--- src/rtl/mm_pkg.sv ---
// ---------------------------------------------------------------------------
// mm_pkg
// Shared constants for the 3x3 matrix-multiply Wishbone system: the word
// addresses of the A, B and C matrices in the slave, the matrix geometry and
// the sequencer FSM state encoding. Used by mm_wb_sequencer and by the slave
// wrapper, so both sides agree on the memory map.
// ---------------------------------------------------------------------------
package mm_pkg;

    localparam int A_OFFSET  = 0;   // word address of A element 0
    localparam int B_OFFSET  = 9;   // word address of B element 0
    localparam int C_OFFSET  = 18;  // word address of C element 0
    localparam int MAT_SIZE  = 9;   // elements per matrix
    localparam int INT_WIDTH = 8;   // bits per element

    typedef enum logic [2:0] {
        IDLE   = 3'd0,
        WRITE  = 3'd1,
        WGAP   = 3'd2,
        READ   = 3'd3,
        RGAP   = 3'd4,
        FINISH = 3'd5
    } state_t;

endpackage

--- src/rtl/mm_wb_sequencer.sv ---
// ---------------------------------------------------------------------------
// mm_wb_sequencer
// Wishbone master that runs one matrix-multiply job on a memory-mapped slave:
// writes the 9 elements of A and then the 9 elements of B (one element per
// word, in [7:0]), then reads back the 9 elements of C (element in [31:24]).
// Each transfer is stb high until ack, followed by a single gap cycle that
// absorbs the slave's registered, repeated ack. A slave error or a transfer
// waiting TIMEOUT cycles aborts the job. All outputs are registered.
//
// Ports
//   clk, rst_n        clock (rising edge), asynchronous active-low reset
//   start             begin a job; only sampled while idle
//   a_mat, b_mat      operand matrices, element i at [i*INT_WIDTH +: INT_WIDTH]
//   c_mat             result matrix, same packing; keeps elements read so far
//   busy              job in progress
//   done              one-cycle pulse at the end of every job
//   error             sticky abort flag, cleared by the next accepted start
//   cyc, stb, we, sel, adr, dat_mosi   Wishbone master request
//   dat_miso, ack, err                 Wishbone slave response
// ---------------------------------------------------------------------------
module mm_wb_sequencer
    import mm_pkg::*;
#(
    parameter int A_OFFSET  = mm_pkg::A_OFFSET,
    parameter int B_OFFSET  = mm_pkg::B_OFFSET,
    parameter int C_OFFSET  = mm_pkg::C_OFFSET,
    parameter int MAT_SIZE  = mm_pkg::MAT_SIZE,
    parameter int INT_WIDTH = mm_pkg::INT_WIDTH,
    parameter int TIMEOUT   = 255
) (
    input  logic                          clk,
    input  logic                          rst_n,
    input  logic                          start,
    input  logic [MAT_SIZE*INT_WIDTH-1:0] a_mat,
    input  logic [MAT_SIZE*INT_WIDTH-1:0] b_mat,
    output logic [MAT_SIZE*INT_WIDTH-1:0] c_mat,
    output logic                          busy,
    output logic                          done,
    output logic                          error,
    output logic                          cyc,
    output logic                          stb,
    output logic                          we,
    output logic [3:0]                    sel,
    output logic [31:0]                   adr,
    output logic [31:0]                   dat_mosi,
    input  logic [31:0]                   dat_miso,
    input  logic                          ack,
    input  logic                          err
);

    localparam int MW = MAT_SIZE * INT_WIDTH;
    localparam int CW = $clog2(TIMEOUT + 1);

    localparam logic [4:0]    LAST_A    = 5'(MAT_SIZE - 1);
    localparam logic [4:0]    LAST_WR   = 5'(2 * MAT_SIZE - 1);
    localparam logic [4:0]    LAST_RD   = 5'(MAT_SIZE - 1);
    localparam logic [CW-1:0] LAST_WAIT = CW'(TIMEOUT - 1);

    state_t          state, state_n;
    logic [4:0]      idx, idx_n;
    logic [CW-1:0]   wait_cnt, wait_cnt_n;
    logic [2*MW-1:0] ab_q, ab_n;

    logic            cyc_n, stb_n, we_n, busy_n, done_n, error_n;
    logic [3:0]      sel_n;
    logic [31:0]     adr_n, dat_n;
    logic [MW-1:0]   c_n;

    // Transfer outcome in WRITE/READ; err wins over a simultaneous ack.
    logic            in_xfer, xfer_fail, xfer_ok;
    logic [2*MW-1:0] wr_src;
    logic [31:0]     wr_adr, wr_dat, rd_adr;

    assign in_xfer   = (state == WRITE) || (state == READ);
    assign xfer_fail = in_xfer && (err || (!ack && wait_cnt == LAST_WAIT));
    assign xfer_ok   = in_xfer && !err && ack;

    // Request fields for the element the next transfer will address. On the
    // accepting cycle the operands are not latched yet, so take the ports.
    assign wr_src = (state == IDLE) ? {b_mat, a_mat} : ab_q;
    assign wr_adr = (idx_n <= LAST_A) ? 32'(A_OFFSET) + 32'(idx_n)
                                      : 32'(B_OFFSET) + 32'(idx_n) - 32'(MAT_SIZE);
    assign wr_dat = 32'(wr_src[idx_n*INT_WIDTH +: INT_WIDTH]);
    assign rd_adr = 32'(C_OFFSET) + 32'(idx_n);

    // ---------------- state register ----------------
    // NOTE: sequential state uses non-blocking assignments so every register
    // samples pre-edge values regardless of block ordering.
    always_ff @(posedge clk or negedge rst_n) begin
        if (!rst_n) begin
            state    <= IDLE;
            idx      <= '0;
            wait_cnt <= '0;
        end else begin
            state    <= state_n;
            idx      <= idx_n;
            wait_cnt <= wait_cnt_n;
        end
    end

    // ---------------- next-state logic ----------------
    always_comb begin
        // NOTE: every variable gets a default first so no path infers a latch.
        state_n    = state;
        idx_n      = idx;
        wait_cnt_n = '0;  // restarts on every stb rise
        unique case (state)
            IDLE: begin
                if (start) begin
                    state_n = WRITE;
                    idx_n   = '0;
                end
            end
            WRITE, READ: begin
                if (xfer_fail)    state_n = FINISH;
                else if (xfer_ok) state_n = (state == WRITE) ? WGAP : RGAP;
                else              wait_cnt_n = wait_cnt + 1'b1;
            end
            WGAP: begin
                if (idx == LAST_WR) begin
                    state_n = READ;
                    idx_n   = '0;
                end else begin
                    state_n = WRITE;
                    idx_n   = idx + 1'b1;
                end
            end
            RGAP: begin
                if (idx == LAST_RD) begin
                    state_n = FINISH;
                end else begin
                    state_n = READ;
                    idx_n   = idx + 1'b1;
                end
            end
            FINISH:  state_n = IDLE;
            default: state_n = IDLE;
        endcase
    end

    // ---------------- output logic (next values of output registers) -------
    always_comb begin
        cyc_n   = cyc;
        stb_n   = stb;
        we_n    = we;
        sel_n   = sel;
        adr_n   = adr;
        dat_n   = dat_mosi;
        busy_n  = busy;
        done_n  = 1'b0;
        error_n = error;
        c_n     = c_mat;
        ab_n    = ab_q;
        unique case (state)
            IDLE: begin
                if (start) begin
                    ab_n    = {b_mat, a_mat};
                    error_n = 1'b0;
                    busy_n  = 1'b1;
                    cyc_n   = 1'b1;
                    stb_n   = 1'b1;
                    we_n    = 1'b1;
                    sel_n   = 4'b0001;
                    adr_n   = wr_adr;
                    dat_n   = wr_dat;
                end
            end
            WRITE, READ: begin
                if (xfer_fail) begin
                    stb_n   = 1'b0;
                    cyc_n   = 1'b0;
                    error_n = 1'b1;
                    busy_n  = 1'b0;
                    done_n  = 1'b1;
                end else if (xfer_ok) begin
                    stb_n = 1'b0;
                    if (state == READ)
                        c_n[idx*INT_WIDTH +: INT_WIDTH] = dat_miso[31 -: INT_WIDTH];
                end
            end
            WGAP: begin
                stb_n = 1'b1;
                if (state_n == WRITE) begin
                    adr_n = wr_adr;
                    dat_n = wr_dat;
                end else begin
                    we_n  = 1'b0;
                    sel_n = 4'b1111;
                    adr_n = rd_adr;
                    dat_n = '0;
                end
            end
            RGAP: begin
                if (state_n == READ) begin
                    stb_n = 1'b1;
                    adr_n = rd_adr;
                end else begin
                    cyc_n  = 1'b0;
                    busy_n = 1'b0;
                    done_n = 1'b1;
                end
            end
            default: ;  // FINISH: done drops back to its default
        endcase
    end

    // ---------------- output and datapath registers ----------------
    // NOTE: the result and operand registers are plain flops, not a RAM, so
    // they are cleared by reset like every other output.
    always_ff @(posedge clk or negedge rst_n) begin
        if (!rst_n) begin
            cyc      <= 1'b0;
            stb      <= 1'b0;
            we       <= 1'b0;
            sel      <= '0;
            adr      <= '0;
            dat_mosi <= '0;
            busy     <= 1'b0;
            done     <= 1'b0;
            error    <= 1'b0;
            c_mat    <= '0;
            ab_q     <= '0;
        end else begin
            cyc      <= cyc_n;
            stb      <= stb_n;
            we       <= we_n;
            sel      <= sel_n;
            adr      <= adr_n;
            dat_mosi <= dat_n;
            busy     <= busy_n;
            done     <= done_n;
            error    <= error_n;
            c_mat    <= c_n;
            ab_q     <= ab_n;
        end
    end

endmodule

--- config.mk ---
export PLATFORM = ihp-sg13g2
export DESIGN_NAME = mm_wb_sequencer
export DESIGN_NICKNAME = d
export VERILOG_FILES = /design/src/rtl/mm_pkg.sv /design/src/rtl/mm_wb_sequencer.sv
export SDC_FILE = /design/constraint.sdc
export NUM_CORES = 1
export LEC_CHECK = 0
export BUFFER_PORTS_ARGS = -buffer_cell sg13g2_buf_4
export CORE_ASPECT_RATIO = 0.5
export CORE_UTILIZATION = 50
export CTS_BUF_LIST = sg13g2_buf_2
export DETAILED_ROUTE_END_ITERATION = 10
export PLACE_DENSITY = 0.8
export SLEW_MARGIN = 25
export SYNTH_ARGS = -nofsm -noshare
export SYNTH_HDL_FRONTEND = slang
export SYNTH_SLANG_ARGS = --single-unit
--- constraint.sdc ---
create_clock -name clk -period 1.6 [get_ports clk]
set_input_delay 0.08 -clock clk [delete_from_list [all_inputs] [get_ports clk]]
set_output_delay 0.08 -clock clk [all_outputs]
set_load 0.03 [all_outputs]
Word-level counts from Yosys, hierarchy flattened
Cells that the tools add are included.
{"block": "word_totals", "reg_bits": 305, "word_cells": 105, "out_inout_bits": 146, "in_bits": 181}
{"block": "classes", "magnitude_cmp": 1, "addsub": 6, "n_eq_ne": 15, "n_shift": 3, "reduce_logical": 23, "n_bitwise": 1, "mux": 43}
{"operator": "32-bit two-way mux", "n": 5}
{"operator": "144-bit two-way mux", "n": 1}
{"operator": "144-bit by 9-bit indexed part select with 8-bit output", "n": 1}
{"operator": "32-bit one-hot mux with 3 select lines", "n": 1}
{"operator": "72-bit bitwise mux", "n": 1}
{"operator": "8-bit by 34-bit variable shift with 72-bit output (first input constant)", "n": 1}
{"operator": "8-bit by 34-bit indexed part select with 72-bit output", "n": 1}
{"operator": "32-bit one-hot mux with 2 select lines", "n": 1}
{"operator": "8-bit negation with 34-bit output", "n": 1}
{"operator": "8-bit two-way mux", "n": 4}
{"operator": "3-bit two-way mux", "n": 5}
{"operator": "5-bit two-way mux", "n": 3}
{"operator": "5-bit one-hot mux with 3 select lines", "n": 1}
{"operator": "3-bit one-hot mux with 4 select lines", "n": 1}
{"operator": "4-bit AND reduction", "n": 3}
{"operator": "1-bit two-way mux", "n": 11}
{"operator": "2-bit != test (second input constant)", "n": 5}
{"operator": "3-bit by 2-bit == test with 1-bit output (second input constant)", "n": 3}
{"operator": "3-bit AND reduction", "n": 3}
{"operator": "8-bit by 1-bit adder with 8-bit output (second input constant)", "n": 1}
{"operator": "8-bit == test (second input constant)", "n": 1}
{"operator": "4-bit two-way mux", "n": 2}
{"operator": "4-bit one-hot mux with 2 select lines", "n": 1}
{"operator": "6-bit by 4-bit subtractor with 7-bit output (second input constant)", "n": 1}
{"operator": "23 further kinds", "n": 34}

Longest topological paths before layout
Gate-level depths: netlist of the first run.
{"block": "logic_depth", "depth_word": 10, "depth_mapped": 14, "depth_no_buf": 10}

Worst setup path before layout of the first run
No wires, ideal clock.
{"block": "synth_path", "path_type": "reg-to-reg", "start": "register idx[2]", "end": "register dat_mosi[1]", "synth_period_minus_slack_ns": 1.499, "path_stages_with_launch": 12, "path_slack_ns": 0.101, "arrival_time_ns": 1.374, "setup_ns": 0.125, "path_buffers": 3, "required_time_ns": 1.475, "path_cell_list": "dfrbpq_1 buf_8 nor4_2 nand3_1 a21oi_2 or2_2 buf_8 buf_8 mux4_1 and2_1 o21ai_1 nand3_1"}
{"block": "synth_between", "elab_chain_len": 6, "elab_cells_between_ends": 15, "classes_between": "add/sub (1); eq/ne (3); shift (1); mux (10)"}
{"element": "from (decl)", "line_no": "mm_wb_sequencer.sv:60", "rtl": "logic [4:0] idx, idx_n;"}
{"element": "from (signal assigned)", "line_no": "mm_wb_sequencer.sv:96", "rtl": "idx <= idx_n;"}
{"element": "5-bit by 1-bit adder with 5-bit output, or another cell as far along", "line_no": "mm_wb_sequencer.sv:125, mm_wb_sequencer.sv:133"}
{"element": "5-bit two-way mux, or another cell as far along", "line_no": "mm_wb_sequencer.sv:129", "rtl": "if (idx == LAST_RD) begin"}
{"element": "5-bit one-hot mux with 3 select lines or 3-bit one-hot mux with 4 select lines (tied branches)", "line_no": "mm_wb_sequencer.sv:107", "rtl": "unique case (state)"}
{"element": "144-bit by 9-bit indexed part select with 8-bit output or 3-bit by 1-bit == test with 1-bit output (tied branches)", "line_no": "mm_wb_sequencer.sv:83, mm_wb_sequencer.sv:183"}
{"element": "8-bit two-way mux or 32-bit two-way mux (tied branches)", "line_no": "mm_wb_sequencer.sv:183, mm_wb_sequencer.sv:156"}
{"element": "32-bit one-hot mux with 2 select lines (*)", "line_no": "mm_wb_sequencer.sv:154", "rtl": "unique case (state)"}
{"element": "to (signal assigned)", "line_no": "mm_wb_sequencer.sv:229", "rtl": "dat_mosi <= dat_n;"}
{"element": "to (decl)", "line_no": "mm_wb_sequencer.sv:45", "rtl": "output logic [31:0] dat_mosi,"}
Every way passes the cells marked *; elsewhere a longest branch is shown, timed or not. The select of a mux whose other input is x is not followed.
A chain may end at the register's enable or synchronous reset.

Final worst setup path of the first run
{"block": "layout_path", "start": "register state[2]", "end": "register dat_mosi[7]"}
{"block": "layout_between", "elab_chain_len": 10, "elab_cells_between_ends": 25, "classes_between": "eq/ne (6); shift (1); mux (10); reduce/logical (8)"}
{"element": "from (decl)", "line_no": "mm_wb_sequencer.sv:59", "rtl": "state_t state, state_n;"}
{"element": "from (signal assigned)", "line_no": "mm_wb_sequencer.sv:95", "rtl": "state <= state_n;"}
{"element": "branches (longest 10 deep; another with 144-bit by 9-bit indexed part select with 8-bit output)"}
Parallel ways; which one is timed is not known. The select of a mux whose other input is x is not followed.

==> flow_metrics.tcl, run 1 <==
set metrics [dict create \
    skew_ns 0.0433 \
    p_clk_share_pct 9.5 \
    cts_root_buf "buf_2" \
    wl_per_cell_um 37.5 \
    fin_area_um2 31600 \
    io_pins 327 \
    multi_input_area_um2 9590 \
    ant_nets 0 \
    yosysUniqueCellTypes 40 \
    area_delta_synth_final_pct 34.5 \
    viasPerCell 6.56 \
    diodes 0 \
    gp_congestion 0.531 \
    grt_pass1_vias 10851 \
    tap_cells 0 \
    grtUsageTotal_pct 11.8 \
    htree_levels 3 \
    min_period_over_period_pct 105 \
    slew_headroom_pct 85.5 \
    path_max_fanout 8 \
    io_buffers 252 \
    drv_slew 0 \
    fill_cells 1864 \
    die_area_um2 64200 \
    drc 0 \
    clock-sinks 253 \
    synth_flop_cell "dfrbpq_1" \
    regArea_um2 12400 \
    tightestPinTransition_ns 0.364 \
    min_period_ns 1.68 \
    powerDensity_nw_per_um2 822 \
    yosysTopAreaCell "dfrbpq_1" \
    clk_pin_slew_ns 0.09 \
    rows 40 \
    yosys-top-cells-count "253 x dfrbpq_1, 245 x mux2_1, 93 x buf_1" \
    cts_tree "done" \
    max_freq_mhz 594 \
    report.power.total_w 0.0259 \
    power_leakage_nw 1240 \
    power.share.combinational_pct 41.9 \
    drive_gt1_share_pct 26.7 \
    die_y_um 188 \
    ys_seq_area_share_pct 52.8 \
    sw_frac_of_total_pct 27.7 \
    antenna_found_initial 0 \
    via_count 10438 \
    core_area_um2 46200 \
    finalSetupViolCount 36 \
    postPlaceCellArea_um2 27900 \
    drv_fanout 0 \
    arrival_ns 2.06 \
    dr.pass1.iters 5 \
    yosys-top-cells-area "dfrbpq_1 53%, mux2_1 19%, mux4_1 11%, buf_1 2.9%, buf_8 1.6%" \
    critPathKind "reg2reg" \
    setup_ws_ns -0.0846 \
    synth_area_um2 23500 \
    switching_power_w 0.00718 \
    synth.most_common_cell "dfrbpq_1" \
    grt_overflow 0 \
    status "finished with violations" \
    min_path_type "in2reg" \
    initialDrtViolationCount 734 \
    rsz0062_at_grt "yes" \
    synth_top_area_share_pct 52.8 \
    dp_slack_ns -0.134 \
    cap_violations 0 \
    die_w_um 341 \
    internal_power_w 0.0187 \
    cts_buffers 64 \
    violations "negative setup slack" \
    hold_viol 0 \
    fin_cells 1590 \
    yosys_warnings 1 \
    synth_seq_cells 253 \
    grt_max_degree 9 \
    dpl.hpwl_um 41400 \
    clockBufferDepth 3 \
    grt_pass1_wl_um 87800 \
    nNetsFinal 1754 \
    required_ns 1.97 \
    insertion_delay_ns 0.49 \
    start_kind "flop" \
    initial_core_util_pct 50.7 \
    post-place-cells 1333 \
    p_seq_share_pct 48.6 \
    wl_um 59600 \
    syn_inst 971 \
    peakVddDrop_uv 18500 \
    worstSetupEndpointType "flop" \
    syn_avg_cell_area_um2 24.2 \
]
## cell usage in the layout (no fill, tap or decap), drive strengths merged
cell type / instances
a221oi: 4
a21oi: 9
a21o: 9
inv: 33
buf: 527
nand3: 22
xor2: 5
nand3b: 2
xnor2: 9
nand2b: 11
nor2b: 5
o21ai: 31
nand2: 43
or3: 2
and3: 2
mux2: 245
tielo: 50
a22oi: 13
nor3: 13
and4: 2
or2: 3
mux4: 69
nor2: 35
nand4: 9
and2: 20
nor4: 7
dfrbpq: 253
dlygate4sd3: 157
## layout make-up
type                    instances  share of cell area [%]
flip-flops and latches        253                    39.3
tie cells                      50                    1.15
inverters                      15                   0.420
clock buffers                  65                    1.87
clock inverters                18                   0.339
repair buffers                619                    26.5
multi-input cells             570                    30.4
## cells by family after synthesis
group	after synthesis	synth area share, %
multiplexers	314	30.2
flip-flops	253	52.8
AND/OR/NAND/NOR	176	6.64
buffers and inverters	147	6.56
AO/OA/AOI/OAI	66	2.91
XOR/XNOR	14	0.866
other	1	0.0309
## power groups by stage
stage / logic (W) / clock network, W / registers (W)
detailed placement: 0.00995 / 0 / 0.0126
floorplan: 0.00722 / 0 / 0.0126
finish: 0.0109 / 0.00247 / 0.0126
global placement: 0.00978 / 0 / 0.0125
global route: 0.0114 / 0.00272 / 0.0127
CTS: 0.0104 / 0.00239 / 0.0125
## critical path, stage by stage (launching register included)
cell and delay [ns]:
dfrbpq_2 0.24, xnor2_1 0.14, buf_1 0.09, o21ai_1 0.14
nand3_1 0.19, inv_4 0.09, buf_8 0.11, mux4_1 0.15
mux2_1 0.15, a221oi_1 0.19, o21ai_1 0.08
## worst paths after layout
path                           start     endpoint  slack [ns]  cells past startpoint
setup / recovery            state[2]  dat_mosi[7]       -0.08                     10
hold / removal             a_mat[33]     ab_q[33]        0.16                      3
min in group asynchronous      rst_n     ab_q[71]        0.24                      3
setup reg to reg            state[2]  dat_mosi[7]       -0.08                     10
max in group asynchronous      rst_n    c_mat[36]        0.77                      5
hold reg to reg            c_mat[25]    c_mat[25]        0.30                      2
## registers in the layout, summed over array words and instances, names as in the netlist
signal    flops
c_mat        72
state         3
we            1
error         1
done          1
cyc           1
sel           2
wait_cnt      8
idx           5
dat_mosi      8
stb           1
adr           6
ab_q        144
## per-stage QoR
stage / hold slack (ns) / utilization, % / TNS [ns]
after floorplan: 0.177 / - / 0
after global placement: 0.274 / 60.3 / -3.02
after detailed placement: 0.279 / 60.3 / -5.45
after CTS: 0.151 / 67.7 / -0.213
after global routing: 0.0874 / 68.3 / -5.15
final: 0.164 / 68.3 / -0.825
## routing by layer
| metal | vias to the layer above | track usage [%] | routed length [um] |
|---|---|---|---|
| Metal3 | 424 | 15.7 | 22000 |
| Metal2 | 5096 | 32.0 | 34100 |
| Metal1 | 4914 | - | - |
| Metal4 | 4 | 1.13 | 3450 |
| Metal5 | - | 0 | 32 |
## repair_timing
| action | CTS | global route |
|---|---|---|
| hold buffers | 157 | 0 |
| setup buffers | 10 | 7 |
| hold endpoints to repair | 197 | 0 |
| setup endpoints to repair | 152 | 162 |
| pin swaps | 6 | 14 |
| resized for setup | 16 | 35 |
(Power assumes the default switching activity.)
==> inputs of run 2 (changes only) <==
==> constraint.sdc (replaced) <==
create_clock -name clk -period 1.6 [get_ports clk]
set_input_delay 0.24 -clock clk [delete_from_list [all_inputs] [get_ports clk]]
set_output_delay 0.24 -clock clk [all_outputs]
set_load 0.03 [all_outputs]
==> flow_metrics.tcl, run 2 (synthesized netlist as in run 1, its figures left out) <==
set metrics [dict create \
    status "finished with violations" \
    violations "negative setup slack" \
    dr.pass1.iters 5 \
    grt_overflow 0 \
    layout_common_cells "264 x buf_4, 246 x dfrbpq_1, 242 x mux2_1" \
    via_count 10497 \
    clock-sinks 253 \
    nNetsFinal 1755 \
    required_ns 1.97 \
    dr_wl_metal3_um 21300 \
    wl_metal4_um 3980 \
    wl_um 58700 \
    grtUsageTotal_pct 11.3 \
    slew_headroom_pct 88.6 \
    setup_ws_ns -0.0557 \
    io_pins 327 \
    top_regs "ab_q x144, c_mat x72" \
    min_period_ns 1.66 \
    htree_levels 3 \
    core_area_um2 46200 \
    min_period_over_period_pct 103 \
    hold_ws_ns 0.0675 \
    dpl.hpwl_um 41200 \
    worstSetupEndpointType "flop" \
    antenna_found_initial 0 \
    initial_core_util_pct 50.7 \
    wl_per_cell_um 36.6 \
    cts_root_buf "buf_2" \
    post-place-cells 1339 \
    postPlaceCellArea_um2 28000 \
    clk_pin_slew_ns 0.07 \
    die_w_um 341 \
    route.layer.metal2.wl_um 33300 \
    cts_tree "done" \
    rsz0062_at_grt "yes" \
    area_delta_synth_final_pct 34.6 \
    min_path_type "in2reg" \
    grt_pass1_vias 10617 \
    diodes 0 \
    drc 0 \
    power_leakage_nw 1240 \
    fill_cells 1840 \
    cap_violations 0 \
    skew_ns 0.0622 \
    largest_register_ffs 144 \
    viasPerCell 6.54 \
    powerDensity_nw_per_um2 824 \
    drv_fanout 0 \
    regArea_um2 12400 \
    tightestPinTransition_ns 0.286 \
    peakVddDrop_uv 10300 \
    path_max_fanout 7 \
    critPathKind "reg2reg" \
    gp_congestion 0.529 \
    layout_commonest_cell "buf_4" \
    arrival_ns 2.03 \
    initialDrtViolationCount 859 \
    fin_area_um2 31600 \
    tap_cells 0 \
    drv_slew 0 \
    finalSetupViolCount 6 \
    final_util_pct 68.3 \
    fin_cells 1604 \
    cts_buffers 62 \
    io_buffers 252 \
    hold_viol 0 \
    multi_input_area_um2 9600 \
    regMostFlops "ab_q" \
    die_y_um 188 \
    grt_max_degree 9 \
    grt_pass1_wl_um 84700 \
    insertion_delay_ns 0.50 \
    clockBufferDepth 3 \
    max_freq_mhz 604 \
    drive_gt1_share_pct 27.1 \
    die_area_um2 64200 \
    start_kind "flop" \
    rows 40 \
    ant_nets 0 \
]
## run 2: changes by cell type in the layout (fill, tap and decap cells not counted), sizes merged
| cell | before | now |
|---|---|---|
| inv | 33 | 44 |
| buf | 527 | 535 |
| dlygate4sd3 | 157 | 152 |
## run 2: metrics by stage
step | setup slack, ns | total power, W | TNS, ns
final | -0.0557 | 0.0260 | -0.175
after global routing | -0.125 | 0.0270 | -0.707
after CTS | -0.00453 | 0.0253 | -0.00453
after detailed placement | -0.0941 | 0.0226 | -0.392
after global placement | -0.0402 | 0.0223 | -0.143
after floorplan | 0.101 | 0.0198 | 0
## run 2: where the power goes
part           internal (W)  switching (W)
Clock              0.000862        0.00167
Combinational       0.00630        0.00462
Sequential           0.0116       0.000920
## run 2: layout make-up
| cell class | count | area share [%] |
|---|---|---|
| multi-input combinational | 570 | 30.4 |
| sequential | 253 | 39.3 |
| timing repair buffer | 622 | 26.3 |
| clock inverter | 29 | 0.552 |
| tie | 50 | 1.15 |
| inverter | 15 | 0.414 |
| clock buffer | 65 | 1.87 |
## run 2: worst paths after layout
path,slack (ns),depth (start not counted),start,end
worst max-delay path,-0.06,11,idx[2],dat_mosi[0]
worst min-delay path,0.07,4,start,cyc
worst max register to register,-0.06,11,idx[2],dat_mosi[0]
worst min register to register,0.30,2,c_mat[24],c_mat[24]
max in group asynchronous,1.02,3,rst_n,ab_q[7]
min in group asynchronous,0.09,2,rst_n,ab_q[95]
## run 2: repair_timing
| item | in CTS | in global routing |
|---|---|---|
| endpoints found under the setup margin | 16 | 68 |
| gates resized for setup | 10 | 41 |
| pin swaps | 6 | 16 |
| hold endpoints to repair | 160 | 0 |
| setup buffers | 5 | 14 |
| hold buffers | 152 | 0 |
| gates cloned | 0 | 0 |
## run 2: critical path, cell delays in order (launching register included)
cell      delay, ns
dfrbpq_2       0.21
nand2b_1       0.10
nor4_2         0.18
nand2b_1       0.13
a21o_2         0.14
buf_8          0.09
inv_8          0.03
buf_16         0.08
mux4_1         0.11
mux2_2         0.16
a22oi_1        0.13
nand4_1        0.15
## run 2: routing by layer
layer | up-vias | track usage, % | share of wire, %
Metal5 | - | 0 | 0.12
Metal4 | 20 | 0.921 | 6.8
Metal3 | 517 | 15.0 | 36
Metal2 | 5038 | 31.1 | 57
Metal1 | 4922 | - | -
